`src/rtl/fpa_pipe.sv`:
```
// fpa_pipe: three-stage pipelined IEEE-754-style adder/subtractor.
//
// Stage 1 unpacks and classifies both operands, applies the subtract opcode,
// orders them by magnitude, aligns the smaller mantissa (keeping guard,
// round and sticky bits) and resolves NaN/Inf/zero-zero cases into a bypass
// result. Stage 2 does the effective add/subtract and normalises. Stage 3
// rounds, packs and raises flags into the output registers.
//
// Ports:
//   clk, rst              rising-edge clock, synchronous active-high reset
//   in_valid / in_ready   input handshake (number_A, number_B, op_sub,
//                         rnd_mode, tag_in)
//   out_valid / out_ready output handshake (number_out, tag_out, flags)
//   flags                 {invalid, overflow, inexact}
//
// Handshake: a transfer happens on a side when its valid and ready are both
// high at a rising edge. The whole pipe moves together on adv = ~out_valid |
// out_ready; in_ready equals adv. When adv is low every stage holds, so the
// output bundle stays stable until it is taken. Empty slots (bubbles) move
// with the pipe but never raise out_valid.
module fpa_pipe #(
    parameter int EXP_SIZE    = 8,
    parameter int MANTIS_SIZE = 23,
    parameter int TAG_WIDTH   = 4
) (
    input  logic                              clk,
    input  logic                              rst,
    input  logic                              in_valid,
    output logic                              in_ready,
    input  logic [EXP_SIZE+MANTIS_SIZE:0]     number_A,
    input  logic [EXP_SIZE+MANTIS_SIZE:0]     number_B,
    input  logic                              op_sub,
    input  logic                              rnd_mode,
    input  logic [TAG_WIDTH-1:0]              tag_in,
    output logic                              out_valid,
    input  logic                              out_ready,
    output logic [EXP_SIZE+MANTIS_SIZE:0]     number_out,
    output logic [TAG_WIDTH-1:0]              tag_out,
    output logic [2:0]                        flags
);
    localparam int E   = EXP_SIZE;
    localparam int M   = MANTIS_SIZE;
    localparam int W   = 1 + E + M;
    localparam int MW  = M + 4;            // hidden + fraction + G,R,S
    localparam int EW  = E + 1;            // exponent with carry headroom
    localparam int LZW = $clog2(MW + 1);

    localparam logic [W-1:0] QNAN = {1'b0, {E{1'b1}}, 1'b1, {(M-1){1'b0}}};

    logic adv;
    assign adv      = ~out_valid | out_ready;
    assign in_ready = adv;

    // ------------------------------------------------------------------
    // Stage 1: unpack, classify, order, align, resolve specials
    // ------------------------------------------------------------------
    logic         sa, sb;
    logic [E-1:0] ea, eb;
    logic [M-1:0] fa, fb;
    logic         nan_a, nan_b, inf_a, inf_b, zero_a, zero_b;

    assign sa = number_A[W-1];
    assign sb = number_B[W-1] ^ op_sub;
    assign ea = number_A[W-2:M];
    assign eb = number_B[W-2:M];
    assign fa = number_A[M-1:0];
    assign fb = number_B[M-1:0];

    assign nan_a  = (&ea) & (|fa);
    assign nan_b  = (&eb) & (|fb);
    assign inf_a  = (&ea) & ~(|fa);
    assign inf_b  = (&eb) & ~(|fb);
    assign zero_a = ~(|ea) & ~(|fa);
    assign zero_b = ~(|eb) & ~(|fb);

    logic          g_sign;
    logic [E-1:0]  g_exp, s_exp, exp_diff;
    logic [M:0]    g_man, s_man;
    logic [MW-1:0] small_ext, shifted, lost_mask, aligned;
    logic          bypass_d;
    logic [W-1:0]  bypass_val_d;
    logic [2:0]    bypass_flags_d;

    always_comb begin
        // Subnormals behave as exponent 1 with a zero hidden bit.
        if (number_A[W-2:0] >= number_B[W-2:0]) begin
            g_sign = sa;
            g_exp  = (|ea) ? ea : E'(1);
            g_man  = {|ea, fa};
            s_exp  = (|eb) ? eb : E'(1);
            s_man  = {|eb, fb};
        end else begin
            g_sign = sb;
            g_exp  = (|eb) ? eb : E'(1);
            g_man  = {|eb, fb};
            s_exp  = (|ea) ? ea : E'(1);
            s_man  = {|ea, fa};
        end
        exp_diff  = g_exp - s_exp;
        small_ext = {s_man, 3'b000};
        shifted   = '0;
        lost_mask = '0;
        if (int'(exp_diff) >= MW) begin
            // Everything falls below the round bit: only stickiness survives.
            aligned = {{(MW-1){1'b0}}, |s_man};
        end else begin
            shifted   = small_ext >> exp_diff;
            lost_mask = (MW'(1) << exp_diff) - MW'(1);
            aligned   = {shifted[MW-1:1], shifted[0] | (|(small_ext & lost_mask))};
        end

        bypass_d       = 1'b1;
        bypass_val_d   = '0;
        bypass_flags_d = 3'b000;
        if (nan_a | nan_b) begin
            bypass_val_d   = QNAN;
            // A NaN with a clear fraction MSB is signalling.
            bypass_flags_d = {(nan_a & ~fa[M-1]) | (nan_b & ~fb[M-1]), 2'b00};
        end else if (inf_a & inf_b & (sa != sb)) begin
            bypass_val_d   = QNAN;
            bypass_flags_d = 3'b100;
        end else if (inf_a) begin
            bypass_val_d = {sa, {E{1'b1}}, {M{1'b0}}};
        end else if (inf_b) begin
            bypass_val_d = {sb, {E{1'b1}}, {M{1'b0}}};
        end else if (zero_a & zero_b) begin
            // Only (-0)+(-0) keeps the negative sign.
            bypass_val_d = {sa & sb, {(W-1){1'b0}}};
        end else begin
            bypass_d = 1'b0;
        end
    end

    logic                 s1_valid, s1_rnd, s1_sign, s1_eff_sub, s1_bypass;
    logic [TAG_WIDTH-1:0] s1_tag;
    logic [E-1:0]         s1_exp;
    logic [MW-1:0]        s1_man_g, s1_man_s;
    logic [W-1:0]         s1_bypass_val;
    logic [2:0]           s1_bypass_flags;

    // ------------------------------------------------------------------
    // Stage 2: effective add/subtract and normalisation
    // ------------------------------------------------------------------
    logic [MW:0]    sum;
    logic [EW-1:0]  exp_w, limit, sh, exp2_d;
    logic [MW-1:0]  man2_d;
    logic [LZW-1:0] lz;
    logic           sign2_d;

    always_comb begin
        // Operands are ordered by magnitude, so subtraction never borrows.
        if (s1_eff_sub) sum = {1'b0, s1_man_g} - {1'b0, s1_man_s};
        else            sum = {1'b0, s1_man_g} + {1'b0, s1_man_s};
        exp_w = {1'b0, s1_exp};

        lz = LZW'(MW);
        for (int i = 0; i < MW; i++) begin
            if (sum[i]) lz = LZW'(MW - 1 - i);
        end

        limit = exp_w - EW'(1);
        sh    = '0;
        if (sum[MW]) begin
            man2_d = {sum[MW:2], sum[1] | sum[0]};
            exp2_d = exp_w + EW'(1);
        end else begin
            // Never shift the exponent below 1; the result stays subnormal.
            sh     = (EW'(lz) > limit) ? limit : EW'(lz);
            man2_d = sum[MW-1:0] << sh;
            exp2_d = exp_w - sh;
        end
        // Exact cancellation of nonzero operands yields +0.
        sign2_d = (sum == '0) ? 1'b0 : s1_sign;
    end

    logic                 s2_valid, s2_rnd, s2_sign, s2_bypass;
    logic [TAG_WIDTH-1:0] s2_tag;
    logic [EW-1:0]        s2_exp;
    logic [MW-1:0]        s2_man;
    logic [W-1:0]         s2_bypass_val;
    logic [2:0]           s2_bypass_flags;

    // ------------------------------------------------------------------
    // Stage 3: round, pack, flags
    // ------------------------------------------------------------------
    logic          g_bit, r_bit, st_bit, round_up, inexact, hidden;
    logic [M+1:0]  rounded;
    logic [EW-1:0] exp_r;
    logic [M-1:0]  frac_r;
    logic [W-1:0]  result_d;
    logic [2:0]    flags_d;

    always_comb begin
        g_bit    = s2_man[2];
        r_bit    = s2_man[1];
        st_bit   = s2_man[0];
        inexact  = g_bit | r_bit | st_bit;
        round_up = ~s2_rnd & g_bit & (r_bit | st_bit | s2_man[3]);
        rounded  = {1'b0, s2_man[MW-1:3]} + {{(M+1){1'b0}}, round_up};
        if (rounded[M+1]) begin
            exp_r  = s2_exp + EW'(1);
            frac_r = rounded[M:1];
            hidden = 1'b1;
        end else begin
            exp_r  = s2_exp;
            frac_r = rounded[M-1:0];
            hidden = rounded[M];
        end

        if (s2_bypass) begin
            result_d = s2_bypass_val;
            flags_d  = s2_bypass_flags;
        end else if (exp_r >= {1'b0, {E{1'b1}}}) begin
            flags_d = 3'b011;
            if (s2_rnd) result_d = {s2_sign, {(E-1){1'b1}}, 1'b0, {M{1'b1}}};
            else        result_d = {s2_sign, {E{1'b1}}, {M{1'b0}}};
        end else begin
            // A clear hidden bit means the value is subnormal (or zero).
            result_d = {s2_sign, hidden ? exp_r[E-1:0] : {E{1'b0}}, frac_r};
            flags_d  = {2'b00, inexact};
        end
    end

    // ------------------------------------------------------------------
    // Pipeline registers
    // ------------------------------------------------------------------
    always_ff @(posedge clk) begin
        if (rst) begin
            s1_valid   <= 1'b0;
            s2_valid   <= 1'b0;
            out_valid  <= 1'b0;
            number_out <= '0;
            tag_out    <= '0;
            flags      <= '0;
        end else if (adv) begin
            s1_valid        <= in_valid;
            s1_tag          <= tag_in;
            s1_rnd          <= rnd_mode;
            s1_sign         <= g_sign;
            s1_eff_sub      <= sa ^ sb;
            s1_exp          <= g_exp;
            s1_man_g        <= {g_man, 3'b000};
            s1_man_s        <= aligned;
            s1_bypass       <= bypass_d;
            s1_bypass_val   <= bypass_val_d;
            s1_bypass_flags <= bypass_flags_d;

            s2_valid        <= s1_valid;
            s2_tag          <= s1_tag;
            s2_rnd          <= s1_rnd;
            s2_sign         <= sign2_d;
            s2_exp          <= exp2_d;
            s2_man          <= man2_d;
            s2_bypass       <= s1_bypass;
            s2_bypass_val   <= s1_bypass_val;
            s2_bypass_flags <= s1_bypass_flags;

            out_valid       <= s2_valid;
            number_out      <= result_d;
            tag_out         <= s2_tag;
            flags           <= flags_d;
        end
    end

endmodule

```
`config.mk`:
```
export PLATFORM = ihp-sg13g2
export DESIGN_NAME = fpa_pipe
export DESIGN_NICKNAME = d
export VERILOG_FILES = /design/src/rtl/fpa_pipe.sv
export SDC_FILE = /design/constraint.sdc
export NUM_CORES = 1
export LEC_CHECK = 0
export ABC_AREA = 0
export BUFFER_PORTS_ARGS = -buffer_cell sg13g2_buf_2
export CAP_MARGIN = 20
export CORE_MARGIN = 20
export CORE_UTILIZATION = 55
export DETAILED_ROUTE_END_ITERATION = 16
export PLACE_DENSITY = 0.73
export SLEW_MARGIN = 20
export SYNTH_ARGS = -nofsm -noshare
export SYNTH_HDL_FRONTEND = slang
export SYNTH_SLANG_ARGS = --single-unit
export TNS_END_PERCENT = 100
```
`constraint.sdc`:
```
create_clock -name clk -period 6.9 [get_ports clk]
set_input_delay 1.035 -clock clk [delete_from_list [all_inputs] [get_ports clk]]
set_output_delay 1.035 -clock clk [all_outputs]
set_load 0.02 [all_outputs]
```
`ihp-sg13g2_excerpts/config.mk`:
```
# From ihp-sg13g2/config.mk (excerpt)
# A value set with ?= is a default, which the design's own settings replace.
export DONT_USE_CELLS += \
sg13g2_lgcp_1 \
sg13g2_sighold \
sg13g2_slgcp_1 \
sg13g2_dfrbp_2
export MIN_ROUTING_LAYER    ?= Metal2
export MAX_ROUTING_LAYER    ?= Metal5
```
`ihp-sg13g2_excerpts/tech.lef`:
```
# From ihp-sg13g2/lef/sg13g2_tech.lef (excerpt)
LAYER Metal1
  TYPE ROUTING ;
  DIRECTION HORIZONTAL ;
  PITCH 0.42 ;
  WIDTH 0.16 ;
END Metal1
LAYER Metal2
  TYPE ROUTING ;
  DIRECTION VERTICAL ;
  PITCH 0.48 ;
  WIDTH 0.20 ;
END Metal2
LAYER Metal3
  TYPE ROUTING ;
  DIRECTION HORIZONTAL ;
  PITCH 0.42 ;
  WIDTH 0.20 ;
END Metal3
LAYER Metal4
  TYPE ROUTING ;
  DIRECTION VERTICAL ;
  PITCH 0.48 ;
  WIDTH 0.20 ;
END Metal4
LAYER Metal5
  TYPE ROUTING ;
  DIRECTION HORIZONTAL ;
  PITCH 0.42 ;
  WIDTH 0.20 ;
END Metal5
# From ihp-sg13g2/lef/sg13g2_stdcell.lef (excerpt)
SITE CoreSite
  CLASS CORE ;
  SIZE 0.48 BY 3.78 ;
END CoreSite
```
`ihp-sg13g2_excerpts/setRC.tcl`:
```
# From ihp-sg13g2/setRC.tcl (excerpt)
# Resistance in kohm and capacitance in pF, per um of wire. Final timing uses extracted values instead.
set_layer_rc -layer Metal2 -resistance 2.53519E-03 -capacitance 1.69121E-04
set_layer_rc -layer Metal3 -resistance 1.54329E-03 -capacitance 1.82832E-04
set_layer_rc -layer Metal4 -resistance 6.31424E-04 -capacitance 1.66454E-04
set_layer_rc -layer Metal5 -resistance 6.84051E-04 -capacitance 8.57431E-05
set_wire_rc -signal -resistance 2.07259E-03 -capacitance 1.73072E-04
set_wire_rc -clock -resistance 2.48603E-03 -capacitance 1.44812E-04
```
`ihp-sg13g2_excerpts/cells.lib`:
```
/* Excerpt of the cell library that the flow read, with its values unchanged. Cells: for some kinds
   of gate, the type with the most instances after synthesis of the first run. It also covers part
   of the worst setup path after synthesis of the first run. Delay tables are given for some arcs of
   that path. Where several tables fit an arc's edges, the slowest sets its delay; tables that set
   no delay on this path are left out. The other tables are samples, cut to their first index
   points. Other cells, attributes and tables are omitted. */
/* ihp-sg13g2/lib/sg13g2_stdcell_typ_1p20V_25C.lib */
library (sg13g2_stdcell_typ_1p20V_25C) {
  delay_model : table_lookup;
  capacitive_load_unit (1,pf);
  leakage_power_unit : "1pW";
  time_unit : "1ns";
  voltage_unit : "1V";
  nom_temperature : 25;
  nom_voltage : 1.2;
  operating_conditions (sg13g2_stdcell_typ_1p20V_25C) {
    process : 1;
    temperature : 25;
    voltage : 1.2;
  }
  power_lut_template (POWER_7x7ds1) {
    variable_1 : input_transition_time;
    variable_2 : total_output_net_capacitance;
  }
  lu_table_template (TIMING_DELAY_7x7ds1) {
    variable_1 : input_net_transition;
    variable_2 : total_output_net_capacitance;
  }
  cell (sg13g2_a21o_1) {
    area : 12.7008;
    pin (X) {
      direction : "output";
      function : "((A1*A2)+B1)";
      timing () {
        related_pin : "A2";
        timing_sense : positive_unate;
        timing_type : combinational;
        when : "!B1";
        cell_fall (TIMING_DELAY_7x7ds1) {
          index_1 ("0.0186, 0.0966, 0.174, 0.3294, 0.6408, 1.263, 2.5074");
          index_2 ("0.001, 0.0234, 0.039, 0.0648, 0.108, 0.18, 0.3");
          values ( \
            "0.100553, 0.165033, 0.201213, 0.259171, 0.355489, 0.515701, 0.782203", \
            "0.131804, 0.196942, 0.23306, 0.291116, 0.387456, 0.548023, 0.814058", \
            "0.153553, 0.220067, 0.256482, 0.31468, 0.411171, 0.57123, 0.837844", \
            "0.18601, 0.25557, 0.292401, 0.350942, 0.447564, 0.607951, 0.87445", \
            "0.229472, 0.306266, 0.343796, 0.40263, 0.499519, 0.660145, 0.926723", \
            "0.282862, 0.371853, 0.412092, 0.472445, 0.56862, 0.728643, 0.996356", \
            "0.351107, 0.459021, 0.503041, 0.567354, 0.664991, 0.826321, 1.09324" \
          );
        }
      }
    }
    pin (A1) {
      direction : "input";
      capacitance : 0.00271758;
      rise_capacitance : 0.00270998;
      fall_capacitance : 0.00272519;
    }
    pin (A2) {
      direction : "input";
      capacitance : 0.00280734;
      rise_capacitance : 0.00285139;
      fall_capacitance : 0.00276328;
    }
    pin (B1) {
      direction : "input";
      capacitance : 0.00263163;
      rise_capacitance : 0.00269596;
      fall_capacitance : 0.00256731;
    }
  }
  cell (sg13g2_buf_1) {
    area : 7.2576;
    cell_leakage_power : 110.317;
    pin (X) {
      direction : "output";
      function : "A";
      timing () {
        related_pin : "A";
        timing_sense : positive_unate;
        timing_type : combinational;
        cell_fall (TIMING_DELAY_7x7ds1) {
          index_1 ("0.0186, 0.0966, 0.174, 0.3294, 0.6408, 1.263, 2.5074");
          index_2 ("0.001, 0.0234, 0.039, 0.0648, 0.108, 0.18, 0.3");
          values ( \
            "0.0526983, 0.107891, 0.142774, 0.200168, 0.296146, 0.455843, 0.722237", \
            "0.0854813, 0.142136, 0.177085, 0.234525, 0.330515, 0.491617, 0.756459", \
            "0.105421, 0.163464, 0.198522, 0.256115, 0.352066, 0.511884, 0.778005", \
            "0.132725, 0.194589, 0.229552, 0.287209, 0.383192, 0.54323, 0.809102", \
            "0.16867, 0.237272, 0.27227, 0.32979, 0.425438, 0.585066, 0.851331", \
            "0.212305, 0.292907, 0.329177, 0.387075, 0.482603, 0.641712, 0.908017", \
            "0.262584, 0.362418, 0.402889, 0.463657, 0.559591, 0.719389, 0.985341" \
          );
        }
      }
    }
    pin (A) {
      direction : "input";
      capacitance : 0.00226339;
      rise_capacitance : 0.00229273;
      fall_capacitance : 0.00223405;
    }
  }
  cell (sg13g2_nand2_1) {
    area : 7.2576;
    cell_leakage_power : 81.2456;
    pin (Y) {
      direction : "output";
      function : "!(A*B)";
      internal_power () {
        related_pin : "B";
        rise_power (POWER_7x7ds1) {
          index_1 ("0.0186, 0.0966");
          index_2 ("0.001, 0.0234, 0.039");
          values ( \
            "0.00191815, 0.00206323, 0.00203896", \
            "0.00176814, 0.00192937, 0.00193448" \
          );
        }
      }
    }
    pin (A) {
      direction : "input";
      capacitance : 0.00288593;
      rise_capacitance : 0.00292764;
      fall_capacitance : 0.00284422;
    }
    pin (B) {
      direction : "input";
      capacitance : 0.00297812;
      rise_capacitance : 0.00309603;
      fall_capacitance : 0.0028602;
    }
  }
  cell (sg13g2_nand3b_1) {
    area : 12.7008;
    pin (Y) {
      direction : "output";
      function : "!(!A_N*B*C)";
      timing () {
        related_pin : "A_N";
        timing_sense : positive_unate;
        timing_type : combinational;
        cell_rise (TIMING_DELAY_7x7ds1) {
          index_1 ("0.0186, 0.0966, 0.174, 0.3294, 0.6408, 1.263, 2.5074");
          index_2 ("0.001, 0.0234, 0.039, 0.0648, 0.108, 0.18, 0.3");
          values ( \
            "0.0549079, 0.1195, 0.162832, 0.234508, 0.354152, 0.553448, 0.885461", \
            "0.088347, 0.153572, 0.19705, 0.268636, 0.388261, 0.587871, 0.919588", \
            "0.109583, 0.17525, 0.218786, 0.290191, 0.409819, 0.609231, 0.94149", \
            "0.139806, 0.207043, 0.25019, 0.321721, 0.441278, 0.640783, 0.972894", \
            "0.180736, 0.252942, 0.295869, 0.367354, 0.48638, 0.685741, 1.01781", \
            "0.236668, 0.320865, 0.363197, 0.434253, 0.55363, 0.751948, 1.08296", \
            "0.308638, 0.411987, 0.459141, 0.530151, 0.649159, 0.848522, 1.18019" \
          );
        }
      }
    }
    pin (A_N) {
      direction : "input";
      capacitance : 0.00222256;
      rise_capacitance : 0.00225252;
      fall_capacitance : 0.00219259;
    }
    pin (B) {
      direction : "input";
      capacitance : 0.00297309;
      rise_capacitance : 0.00307879;
      fall_capacitance : 0.00286738;
    }
    pin (C) {
      direction : "input";
      capacitance : 0.00298984;
      rise_capacitance : 0.00311115;
      fall_capacitance : 0.00286853;
    }
  }
  cell (sg13g2_o21ai_1) {
    area : 9.072;
    cell_leakage_power : 126.64;
    pin (Y) {
      direction : "output";
      function : "!((A1+A2)*B1)";
      internal_power () {
        related_pin : "B1";
        rise_power (POWER_7x7ds1) {
          index_1 ("0.0186, 0.0966");
          index_2 ("0.001, 0.0234");
          values ( \
            "0.00172614, 0.00224959", \
            "0.00156982, 0.00200902" \
          );
        }
      }
    }
    pin (A1) {
      direction : "input";
      capacitance : 0.00337155;
      rise_capacitance : 0.00346418;
      fall_capacitance : 0.00327892;
    }
    pin (A2) {
      direction : "input";
      capacitance : 0.0033406;
      rise_capacitance : 0.00352754;
      fall_capacitance : 0.00315366;
    }
    pin (B1) {
      direction : "input";
      capacitance : 0.00320963;
      rise_capacitance : 0.00329962;
      fall_capacitance : 0.00311964;
    }
  }
}
```
# After elaboration in Yosys (flattened, before gate mapping)
# Cells that the tools add are included.
word_totals:
  mem_count: 0
  out_inout_bits: 41
  mem_bits_ro: 0
  ff_bits: 222
  latch_bits: 0
  mem_bits_rw: 0
  inputBits: 74
  wordCells: 146
op_classes:
  div_mod_pow: 0
  mul: 0
  reduce_logical: 12
  order_cmp: 4
  shift: 3
  n_eq_ne: 1
  bitwise_logic: 35
  add_sub_neg: 9
  n_mux: 54
op_table:
  columns: ["op", "n"]
  rows:
  - ["2-to-1 mux 5 bit", 26]
  - ["2-to-1 mux 32 bit", 4]
  - ["2-to-1 mux 24 bit", 3]
  - ["OR reduction 23 bit", 2]
  - ["2-to-1 mux 8 bit", 5]
  - ["greater-or-equal comparator 31 bit", 1]
  - ["2-to-1 mux 31 bit", 1]
  - ["adder 27 x 27 -> 28 bit", 1]
  - ["logical NOT 28 bit", 1]
  - ["2-to-1 mux 28 bit", 1]
  - ["subtractor 27 x 27 -> 28 bit", 1]
  - ["bitwise AND 27 bit", 1]
  - ["2-to-1 mux 9 bit", 3]
  - ["OR reduction 27 bit", 1]
  - ["left shift 1 x 8 -> 27 bit (first input constant)", 1]
  - ["left shift 27 x 9 -> 27 bit", 1]
  - [">> shifter 27 x 8 -> 27 bit", 1]
  - ["subtractor 27 x 2 -> 27 bit (second input constant)", 1]
  - ["2-to-1 mux 26 bit", 1]
  - ["adder 24 x 1 -> 25 bit", 1]
  - ["OR reduction 24 bit", 1]
  - ["2-to-1 mux 23 bit", 1]
  - ["AND reduction 8 bit", 2]
  - ["OR reduction 8 bit", 2]
  - ["19 further kinds", 55]

# Longest topological paths before layout
# Gate-level depths: netlist of the first run.
logic_depth:
  word_depth: 33
  depth_mapped: 33

# Least setup slack after synthesis of the first run
# Ideal clock, no wire load.
synth_timing:
  path_type: "input -> register"
  startpoint: "input number_B[18]"
  endpoint: "register s1_man_s[0]"
  slack_ns: 3.048
  t_arrival_ns: 3.733
  required_time_ns: 6.781
  path_stages: 25
  path_cell_list: "buf_1 -> xor2_1 -> nor4_1 -> a221oi_1 -> nand2_1 -> a21o_1 -> a221oi_1 -> o21ai_1 -> a22oi_1 -> buf_1 -> nand2_1 -> buf_2 -> a221oi_1 -> nor4_1 -> a221oi_1 -> mux2_1 -> nand3b_1 -> buf_1 -> and3_1 -> buf_2 -> nand3_1 -> buf_1 -> o21ai_1 -> nand4_1 -> a21o_1"
synth_via:
  elab_chain_len: 9
  word_cells_on_any_way: 14
  cone_classes: "add/sub (2); order compare (2); shift (2); mux (4); bitwise (2); reduce/logical (2)"
synth_lines:
  columns: ["element", "line", "text"]
  rows:
  - ["start: declaration", "31", "input logic [EXP_SIZE+MANTIS_SIZE:0] number_B,"]
  - ["greater-or-equal comparator 31 bit", "86", "if (number_A[W-2:0] >= number_B[W-2:0]) begin"]
  - ["2-to-1 mux 8 bit", "86", null]
  - ["subtractor 8 bit", "99", "exp_diff = g_exp - s_exp;"]
  - ["left shift 1 x 8 -> 27 bit", "108", "lost_mask = (MW'(1) << exp_diff) - MW'(1);"]
  - ["subtractor 27 x 2 -> 27 bit", "108", null]
  - ["bitwise AND 27 bit", "109", "aligned = {shifted[MW-1:1], shifted[0] | (|(small_ext & lost_mask))};"]
  - ["OR reduction 27 bit", "109", null]
  - ["OR 1 bit", "109", null]
  - ["2-to-1 mux 1 bit *", "103", "if (int'(exp_diff) >= MW) begin"]
  - ["end signal: assignment", "243", "s1_man_s <= aligned;"]
  - ["end: declaration", "137", "logic [MW-1:0] s1_man_g, s1_man_s;"]
# Every way passes the cells marked *; elsewhere a longest branch is shown, timed or not.
# A chain may end at the register's enable or synchronous reset.

# Worst setup path after layout of the first run
layout_timing:
  startpoint: "register s1_man_s[4]"
  endpoint: "register s2_man[25]"
layout_via:
  elab_chain_len: 29
  word_cells_on_any_way: 30
  cone_classes: "add/sub (2); order compare (1); shift (1); mux (26)"
layout_lines:
  columns: ["element", "line", "text"]
  rows:
  - ["adder 27 x 27 -> 28 bit or subtractor 27 x 27 -> 28 bit (tied branches)", "153, 152", null]
  - ["2-to-1 mux 28 bit *", "152", "if (s1_eff_sub) sum = {1'b0, s1_man_g} - {1'b0, s1_man_s};"]
  - ["2-to-1 mux 5 bit (23 in a row)", "158", "if (sum[i]) lz = LZW'(MW - 1 - i);"]
  - ["greater-than comparator 5 x 9 -> 1 bit", "168", "sh = (EW'(lz) > limit) ? limit : EW'(lz);"]
  - ["2-to-1 mux 9 bit", "168", null]
  - ["left shift 27 x 9 -> 27 bit", "169", "man2_d = sum[MW-1:0] << sh;"]
  - ["2-to-1 mux 26 bit *", "163", "if (sum[MW]) begin"]
  - ["end signal: assignment", "253", "s2_man <= man2_d;"]
  - ["end: declaration", "179", "logic [MW-1:0] s2_man;"]
# Marked as above.

# Cells and area after synthesis of the first run, for the excerpt's cell types
synth_cells_by_type:
  columns: ["cell", "n", "area_um2"]
  rows:
  - ["nand2_1", 249, 1807.1]
  - ["o21ai_1", 246, 2231.7]
  - ["buf_1", 202, 1466.0]
  - ["a21o_1", 81, 1028.8]
  - ["nand3b_1", 10, 127.0]
  - ["types not in the excerpt (38)", 1690, 25520.8]
  - ["all cells", 2478, 32181.5]

# Worst setup path after synthesis of the first run, arc by arc
# Ideal clock, no wire load.
synth_launch:
  path_type: "input -> register"
  input_arrival_ns: 1.0350
synth_path_arcs:
  columns: ["cell", "arc", "edge_in_out", "input_transition_ns", "fanout", "load_cap_pF", "cell_delay_ns", "t_out_ns"]
  rows:
  - ["buf_1", "A->X", "rise->rise", 0.0000, 7, 0.0233, 0.1069, 1.1419]
  - ["xor2_1", "A->X", "rise->rise", 0.1031, 1, 0.0030, 0.1224, 1.2643]
  - ["nor4_1", "A->Y", "rise->fall", 0.0586, 2, 0.0058, 0.0605, 1.3248]
  - ["a221oi_1", "B1->Y", "fall->rise", 0.0469, 2, 0.0066, 0.1558, 1.4806]
  - ["nand2_1", "B->Y", "rise->fall", 0.1519, 1, 0.0028, 0.0792, 1.5598]
  - ["a21o_1", "A2->X", "fall->fall", 0.0444, 1, 0.0030, 0.1165, 1.6763]
  - ["a221oi_1", "A2->Y", "fall->rise", 0.0276, 1, 0.0033, 0.1426, 1.8189]
  - ["o21ai_1", "B1->Y", "rise->fall", 0.1123, 1, 0.0030, 0.0644, 1.8832]
  - ["a22oi_1", "A2->Y", "fall->rise", 0.0472, 1, 0.0023, 0.0800, 1.9633]
  - ["buf_1", "A->X", "rise->rise", 0.0684, 4, 0.0116, 0.1023, 2.0656]
  - ["nand2_1", "B->Y", "rise->fall", 0.0582, 1, 0.0026, 0.0546, 2.1201]
  - ["buf_2", "A->X", "fall->fall", 0.0363, 7, 0.0240, 0.1004, 2.2205]
  - ["a221oi_1", "A1->Y", "fall->rise", 0.0495, 3, 0.0089, 0.1888, 2.4093]
  - ["nor4_1", "A->Y", "rise->fall", 0.1796, 1, 0.0029, 0.0938, 2.5031]
  - ["a221oi_1", "B1->Y", "fall->rise", 0.0605, 2, 0.0082, 0.1751, 2.6782]
  - ["mux2_1", "S->X", "rise->rise", 0.1723, 1, 0.0022, 0.1402, 2.8184]
  - ["nand3b_1", "A_N->Y", "rise->rise", 0.0318, 1, 0.0023, 0.0643, 2.8827]
  - ["buf_1", "A->X", "rise->rise", 0.0407, 9, 0.0238, 0.1259, 3.0086]
  - ["and3_1", "A->X", "rise->rise", 0.1052, 1, 0.0027, 0.1299, 3.1385]
  - ["buf_2", "A->X", "rise->rise", 0.0337, 10, 0.0313, 0.1098, 3.2483]
  - ["nand3_1", "A->Y", "rise->fall", 0.0742, 1, 0.0022, 0.0700, 3.3184]
  - ["buf_1", "A->X", "fall->fall", 0.0599, 5, 0.0157, 0.1068, 3.4251]
  - ["o21ai_1", "A1->Y", "fall->rise", 0.0580, 1, 0.0029, 0.0947, 3.5198]
  - ["nand4_1", "A->Y", "rise->fall", 0.0695, 1, 0.0028, 0.0887, 3.6085]
  - ["a21o_1", "A2->X", "fall->fall", 0.0764, 1, 0.0014, 0.1250, 3.7334]
synth_path_end:
  t_arrival_ns: 3.7334
  required_time_ns: 6.7810
  slack_ns: 3.0476

==> results of run 1 <==
-- cell type report --
cell class                 instances  area (sq um)  share of cell area, %
sequential                       160          7840                   23.3
clock buffer                      49          1500                   4.46
timing repair buffer             301          2390                   7.10
tie                              160          1160                   3.45
multi-input combinational       1875         20200                   59.9
inverter                         109           608                   1.80
-- per-stage QoR --
stage | area (sq um) | setup slack [ns] | cells | utilization, %
2_1_floorplan | 33300 | 3.05 | 2637 | -
3_3_place_gp | 32200 | 1.93 | 2605 | 56.0
3_5_place_dp | 32200 | 1.84 | 2605 | 56.0
4_1_cts | 33700 | 2.00 | 2654 | 58.6
5_1_grt | 33700 | 1.51 | 2654 | 58.6
6_report | 33700 | 1.90 | 2654 | 58.6
-- cells in the mapped netlist, drive strengths merged --
library cell	instances	area, sq um
a21o	81	1030
a21oi	204	1910
a221oi	55	798
a22oi	62	673
and2	63	572
and3	19	241
and4	10	145
buf	333	3540
dfrbpq	160	7840
inv	109	608
mux2	120	2180
mux4	33	1260
nand2	252	1840
nand2b	81	740
nand3	90	816
nand3b	10	127
nand4	39	425
nor2	171	1250
nor2b	50	461
nor3	85	822
nor4	45	566
o21ai	246	2230
or2	32	290
or3	15	191
or4	11	160
tiehi	1	7.26
xnor2	67	973
xor2	34	494
-- state kept, by name (all words and copies together), names as in the netlist, 3 cells and up --
register,cells
s1_man_g,24
number_out,32
s2_tag,4
tag_out,4
s2_bypass_val,3
s2_man,27
s1_tag,4
s1_bypass_val,3
s2_exp,9
s1_exp,8
s1_man_s,27
flags,3
-- where the power goes --
part | internal, uW | switching, uW | total [uW]
Sequential | 1510 | 114 | 1620
Clock | 688 | 341 | 1030
Combinational | 686 | 953 | 1640
-- worst paths after layout --
kind	startpoint	to	slack (ns)
setup / recovery	s1_man_s[4]	s2_man[25]	1.90
hold / removal	s1_bypass_flags[2]	s1_bypass_flags[2]	0.29
setup reg to reg	s1_man_s[4]	s2_man[25]	1.90
hold reg to reg	s1_bypass_flags[2]	s1_bypass_flags[2]	0.29
-- routing by layer --
metal / track usage, % / part of all wire [%] / vias up
Metal1: - / - / 8903
Metal2: 28.9 / 49 / 8306
Metal3: 18.2 / 44 / 756
Metal4: 0.783 / 6.7 / 10
Metal5: 0 / 0.12 / -
-- kinds of logic after synthesis --
family	count (synthesis)
and+or+nand+nor	973
DFF	160
buffers and inverters	442
xor gates and xnor gates	101
other	1
AOI/OAI and AO/OA	648
muxes	153
-- worst min-delay path, cell delays in order, from the launching register on --
cell,delay (ns)
dfrbpq_1,0.17
nand2_1,0.04
o21ai_1,0.04
==> flow_summary.toml, run 1 <==
[run_status]
status = "complete, but fails checks"
violations = "max-fanout violations"

[layout]
nFillCells = 3277
area.growth.synth_to_final_pct = 4.69
nets = 2730
final_layout_size_suffix_gt1_share_pct = 7.69
diodes = 0
final_common_cell = "nand2_1"
mostFrequentLayoutCells = "nand2_1 (249), o21ai_1 (246), a21oi_1 (194)"

[sta]
relSlewSlack_pct = 74.9
slew_viol_final = 0
worst_pin_slew_ns = 0.631
period_needed_ns = 5.00
rsz0062_at_grt = "false"
drv_fanout = 1
finalCritPeriodShare_pct = 72.5
max_freq_mhz = 200
setup_tns_ns = 0
hold_viol = 0
holdWs_ns = 0.289
finalSetupViolations = 0
clock_skew_ns = 0.0167

[run]
cap_violations = 0

[synthesis]
ys_ff_latch = 160
yosys_warnings = 1
syn_area_per_cell_sq_um = 13.0
syn_inst = 2478
synth_compound_area_share_pct = 20.6
synthSimpleGateAreaFrac_pct = 26.9
synth_mux_area_share_pct = 10.7
synth_cell_types = 43
synth_comb_area_leader = "simple AND/OR/NAND/NOR gates"
synth-xor-area-share_pct = 4.56
syn-cell-area_sq_mm = 0.0322
ys_seq_area_share_pct = 24.4

[floorplanning]
rows = 63
die_w_microns = 282
taps = 0
core_sq_mm = 0.0575
start_util_pct = 56.0
fp.dieArea_sq_mm = 0.0795
die_y_microns = 282
ios = 115

[power_and_ir_drop]
report.power.total_uw = 4290
power_density_mw_per_mm2 = 127
total_leakage_power_uw = 1.64
vdd_drop_max_mv = 7.77

[setup_path]
startpoint_type = "flip-flop"
cp_top_family = "simple AND/OR/NAND/NOR gates"
slowest_stage = "o21ai_1"
critical_path.cell_chain = "xnor2_1 > nand3_1 > or2_1 > and3_2 > nor4_2 > buf_1 > a21oi_2 > o21ai_1 > xnor2_1 > buf_1 > and4_1 > nand4_1 > o21ai_1 > nand2_2 > a21oi_2 > a21o_1 > buf_1 > buf_1 > buf_1 > mux4_1 > mux2_1 > mux2_1 > a221oi_1 > a221oi_1"
cp.depth = 24
required_ns = 7.15
critPathKind = "reg2reg"
critPathBufInv = 5
max_stage_delay_ns = 0.32
arrival_ns = 5.25
cp_common_cell = "buf_1"
crit_path_end_kind = "flip-flop"
path_max_fanout = 8
rr_worst_depth = 24

[route]
ant_nets = 0
first_pass_iters = 5
wl_microns = 72300
routed-wl-metal4_microns = 4830
drc = 0
drt-metal2-wl_microns = 35700
num_vias = 18000
drt_iter0_drc = 1381
vias_per_cell = 6.77
route.metal3.wl_microns = 31700
routedWlPerCell_microns = 27.3

[clock_tree]
hold_buffers = 0
post_cts_resized = 0
clock-sinks = 160
cts.clk_slew.worst_paths_ns = 0.03
h-tree-depth = 5
root_buffer = "buf_8"
clk_latency_ns = 0.39
cts_setup_buffers = 0
cts_tree = "done"
numCtsBuffers = 49
clock_path_buffers = 3

[placement]
dpl.hpwl_microns = 58800
portBuffers = 114
gp_congestion = 0.555

[grt]
grt_pass1_wl_microns = 113000
grt_usage_pct = 11.7
grt_pass1_vias = 17300
grt_overflow = 0
grt_max_degree = 17
antenna_found_initial = 0

[hold_path]
min_path_cells = 2
hp-class = "reg2reg"
No activity file was read; power rests on OpenSTA's default activity.
==> inputs of run 2 (changes only) <==
--- a/config.mk
+++ b/config.mk
@@ -11,7 +11,7 @@
 export CORE_MARGIN = 20
 export CORE_UTILIZATION = 55
 export DETAILED_ROUTE_END_ITERATION = 16
-export PLACE_DENSITY = 0.73
+export PLACE_DENSITY = 0.76
 export SLEW_MARGIN = 20
 export SYNTH_ARGS = -nofsm -noshare
 export SYNTH_HDL_FRONTEND = slang
==> constraint.sdc (replaced) <==
create_clock -name clk -period 4.35 [get_ports clk]
set_input_delay 0.6525 -clock clk [delete_from_list [all_inputs] [get_ports clk]]
set_output_delay 0.6525 -clock clk [all_outputs]
set_load 0.02 [all_outputs]
==> run 2 against run 1 <==
  * The run still ends with max-fanout violations unresolved
  * Via count increased by 3.6%
  * Sequential power increased by 59%
  * Non-clock buffer count increased by 48
  * Clock power grew 58%
  * Clock-buffer cell count is the same
  * Clock skew increased by 0.0025 ns
  * Maximum frequency is 21% higher
  * Routed wire length rose by 1.1%
  * Die area is the same
  * Utilization up 0.71 points
  * Worst setup slack got worse by 1.7 ns
  * Highest routed layer unchanged
==> flow_summary.toml, run 2 (same netlist as run 1, synthesis figures left out) <==
[placement]
placed_area_sq_mm = 0.0324
dpl.hpwl_microns = 59100
portBuffers = 114
gp_congestion = 0.557
place_inst = 2631
place_ws_ns = 0.0641

[setup_path]
r2r_slack_ns = 0.22
required_ns = 4.62
critPathKind = "reg2reg"
path_max_fanout = 8
startpoint_type = "flip-flop"
arrival_ns = 4.39
rr_worst_depth = 24
crit_path_end_kind = "flip-flop"

[floorplanning]
fp.dieArea_sq_mm = 0.0795
ios = 115
start_util_pct = 56.0
taps = 0
die_y_microns = 282
die_w_microns = 282
rows = 63
core_sq_mm = 0.0575

[sta]
relSlewSlack_pct = 74.7
setup_tns_ns = 0
worst_slack_ns = 0.224
finalSetupViolations = 0
slew_viol_final = 0
finalCritPeriodShare_pct = 94.9
clock_skew_ns = 0.0193
drv_fanout = 1
max_freq_mhz = 242
worst_pin_slew_ns = 0.633
period_needed_ns = 4.13
hold_viol = 0

[clock_tree]
cts_tree = "done"
cts.clk_slew.worst_paths_ns = 0.03
clk_latency_ns = 0.38
root_buffer = "buf_8"
clock-sinks = 160
clock_path_buffers = 3
numCtsBuffers = 49
h-tree-depth = 5

[route]
drt_iter0_drc = 1574
num_vias = 18600
routed-wl-metal4_microns = 5990
wl_microns = 73100
first_pass_iters = 5
ant_nets = 0
routedWlPerCell_microns = 27.1
route.metal3.wl_microns = 31700
vias_per_cell = 6.89
drt-metal2-wl_microns = 35300
drc = 0
highest_layer = "Metal5"

[grt]
grt_usage_pct = 11.7
antenna_found_initial = 0
grt_pass1_vias = 17400
grt_max_degree = 17
grt_pass1_wl_microns = 114000
grt_overflow = 0

[power_and_ir_drop]
report.power.total_uw = 6870
vdd_drop_max_mv = 5.14
total_leakage_power_uw = 1.63
power_density_mw_per_mm2 = 201

[layout]
area.growth.synth_to_final_pct = 5.96
final_common_cell = "nand2_1"
nFillCells = 3200
largest_register_ffs = 32
final_layout_size_suffix_gt1_share_pct = 8.18
stdcell_count = 2702
top_regs = "number_out: 32 flops, s1_man_s: 27 flops, s2_man: 27 flops"
regMostFlops = "number_out"
multi_input_area_sq_mm = 0.0202
mostFrequentLayoutCells = "nand2_1 (249), o21ai_1 (246), buf_1 (219)"
diodes = 0
regArea_sq_mm = 0.00784
stdcell_area_sq_mm = 0.0341
nets = 2778

[run_status]
status = "complete, but fails checks"
violations = "max-fanout violations"

[hold_path]
min_path_cells = 2
hp-class = "reg2reg"

[run]
cap_violations = 0
[run 2: cell types whose count changed in the layout (fill, tap and decap cells not counted)]
cell / before / now
and2_1: 63 / 62
and2_2: 0 / 1
buf_1: 187 / 219
buf_2: 114 / 128
buf_8: 33 / 35
[run 2: through the flow]
step / util, % / hold slack (ns)
after floorplan: - / 0.262
after global placement: 56.4 / 0.273
after detailed placement: 56.4 / 0.280
after CTS: 59.0 / 0.271
after global routing: 59.3 / 0.305
final: 59.3 / 0.286
[run 2: report_power, final]
group | internal (uW) | total (uW) | switching, uW
logic | 1130 | 2660 | 1530
registers | 2390 | 2580 | 184
clock network | 1090 | 1630 | 536
[run 2: metal layers]
metal	up-vias	global-route usage, %
Metal1	9005	-
Metal2	8517	29.5
Metal3	1089	18.0
Metal4	17	0.529
Metal5	-	0
[run 2: area by class of cell]
class | instances | share of cell area, %
Multi-Input combinational cell | 1875 | 59.2
Clock buffer | 49 | 4.41
Tie cell | 160 | 3.41
Timing Repair Buffer | 349 | 8.20
Sequential cell | 160 | 23.0
Inverter | 109 | 1.78
[run 2: what timing repair did]
action | 4_1_cts | 5_1_grt
hold buffers | 0 | 0
setup endpoints to repair | 0 | 37
resized for setup | 0 | 1
setup buffers | 0 | 22
[run 2: path summary, 6_finish.rpt]
path | from | endpoint
max reg2reg | s1_man_s[4] | s2_man[23]
min | s1_sign | s1_sign
min reg2reg | s1_sign | s1_sign
max | s1_man_s[4] | s2_man[23]
[run 2: critical path, cell delays in order, from the launching register on]
cell and delay, ns:
dfrbpq_1 0.23, buf_1 0.18, nor2b_2 0.07, o21ai_1 0.17
a21o_1 0.16, and4_1 0.19, nor4_2 0.05, buf_1 0.16
buf_1 0.12, a221oi_1 0.19, or3_1 0.16, nand3_1 0.18
nor4_2 0.23, nand4_1 0.19, o21ai_1 0.20, nand2_2 0.10
a21oi_2 0.13, mux2_1 0.23, buf_1 0.21, mux2_1 0.21
mux2_1 0.17, mux2_2 0.16, a22oi_1 0.09, a221oi_1 0.09
a21o_1 0.13
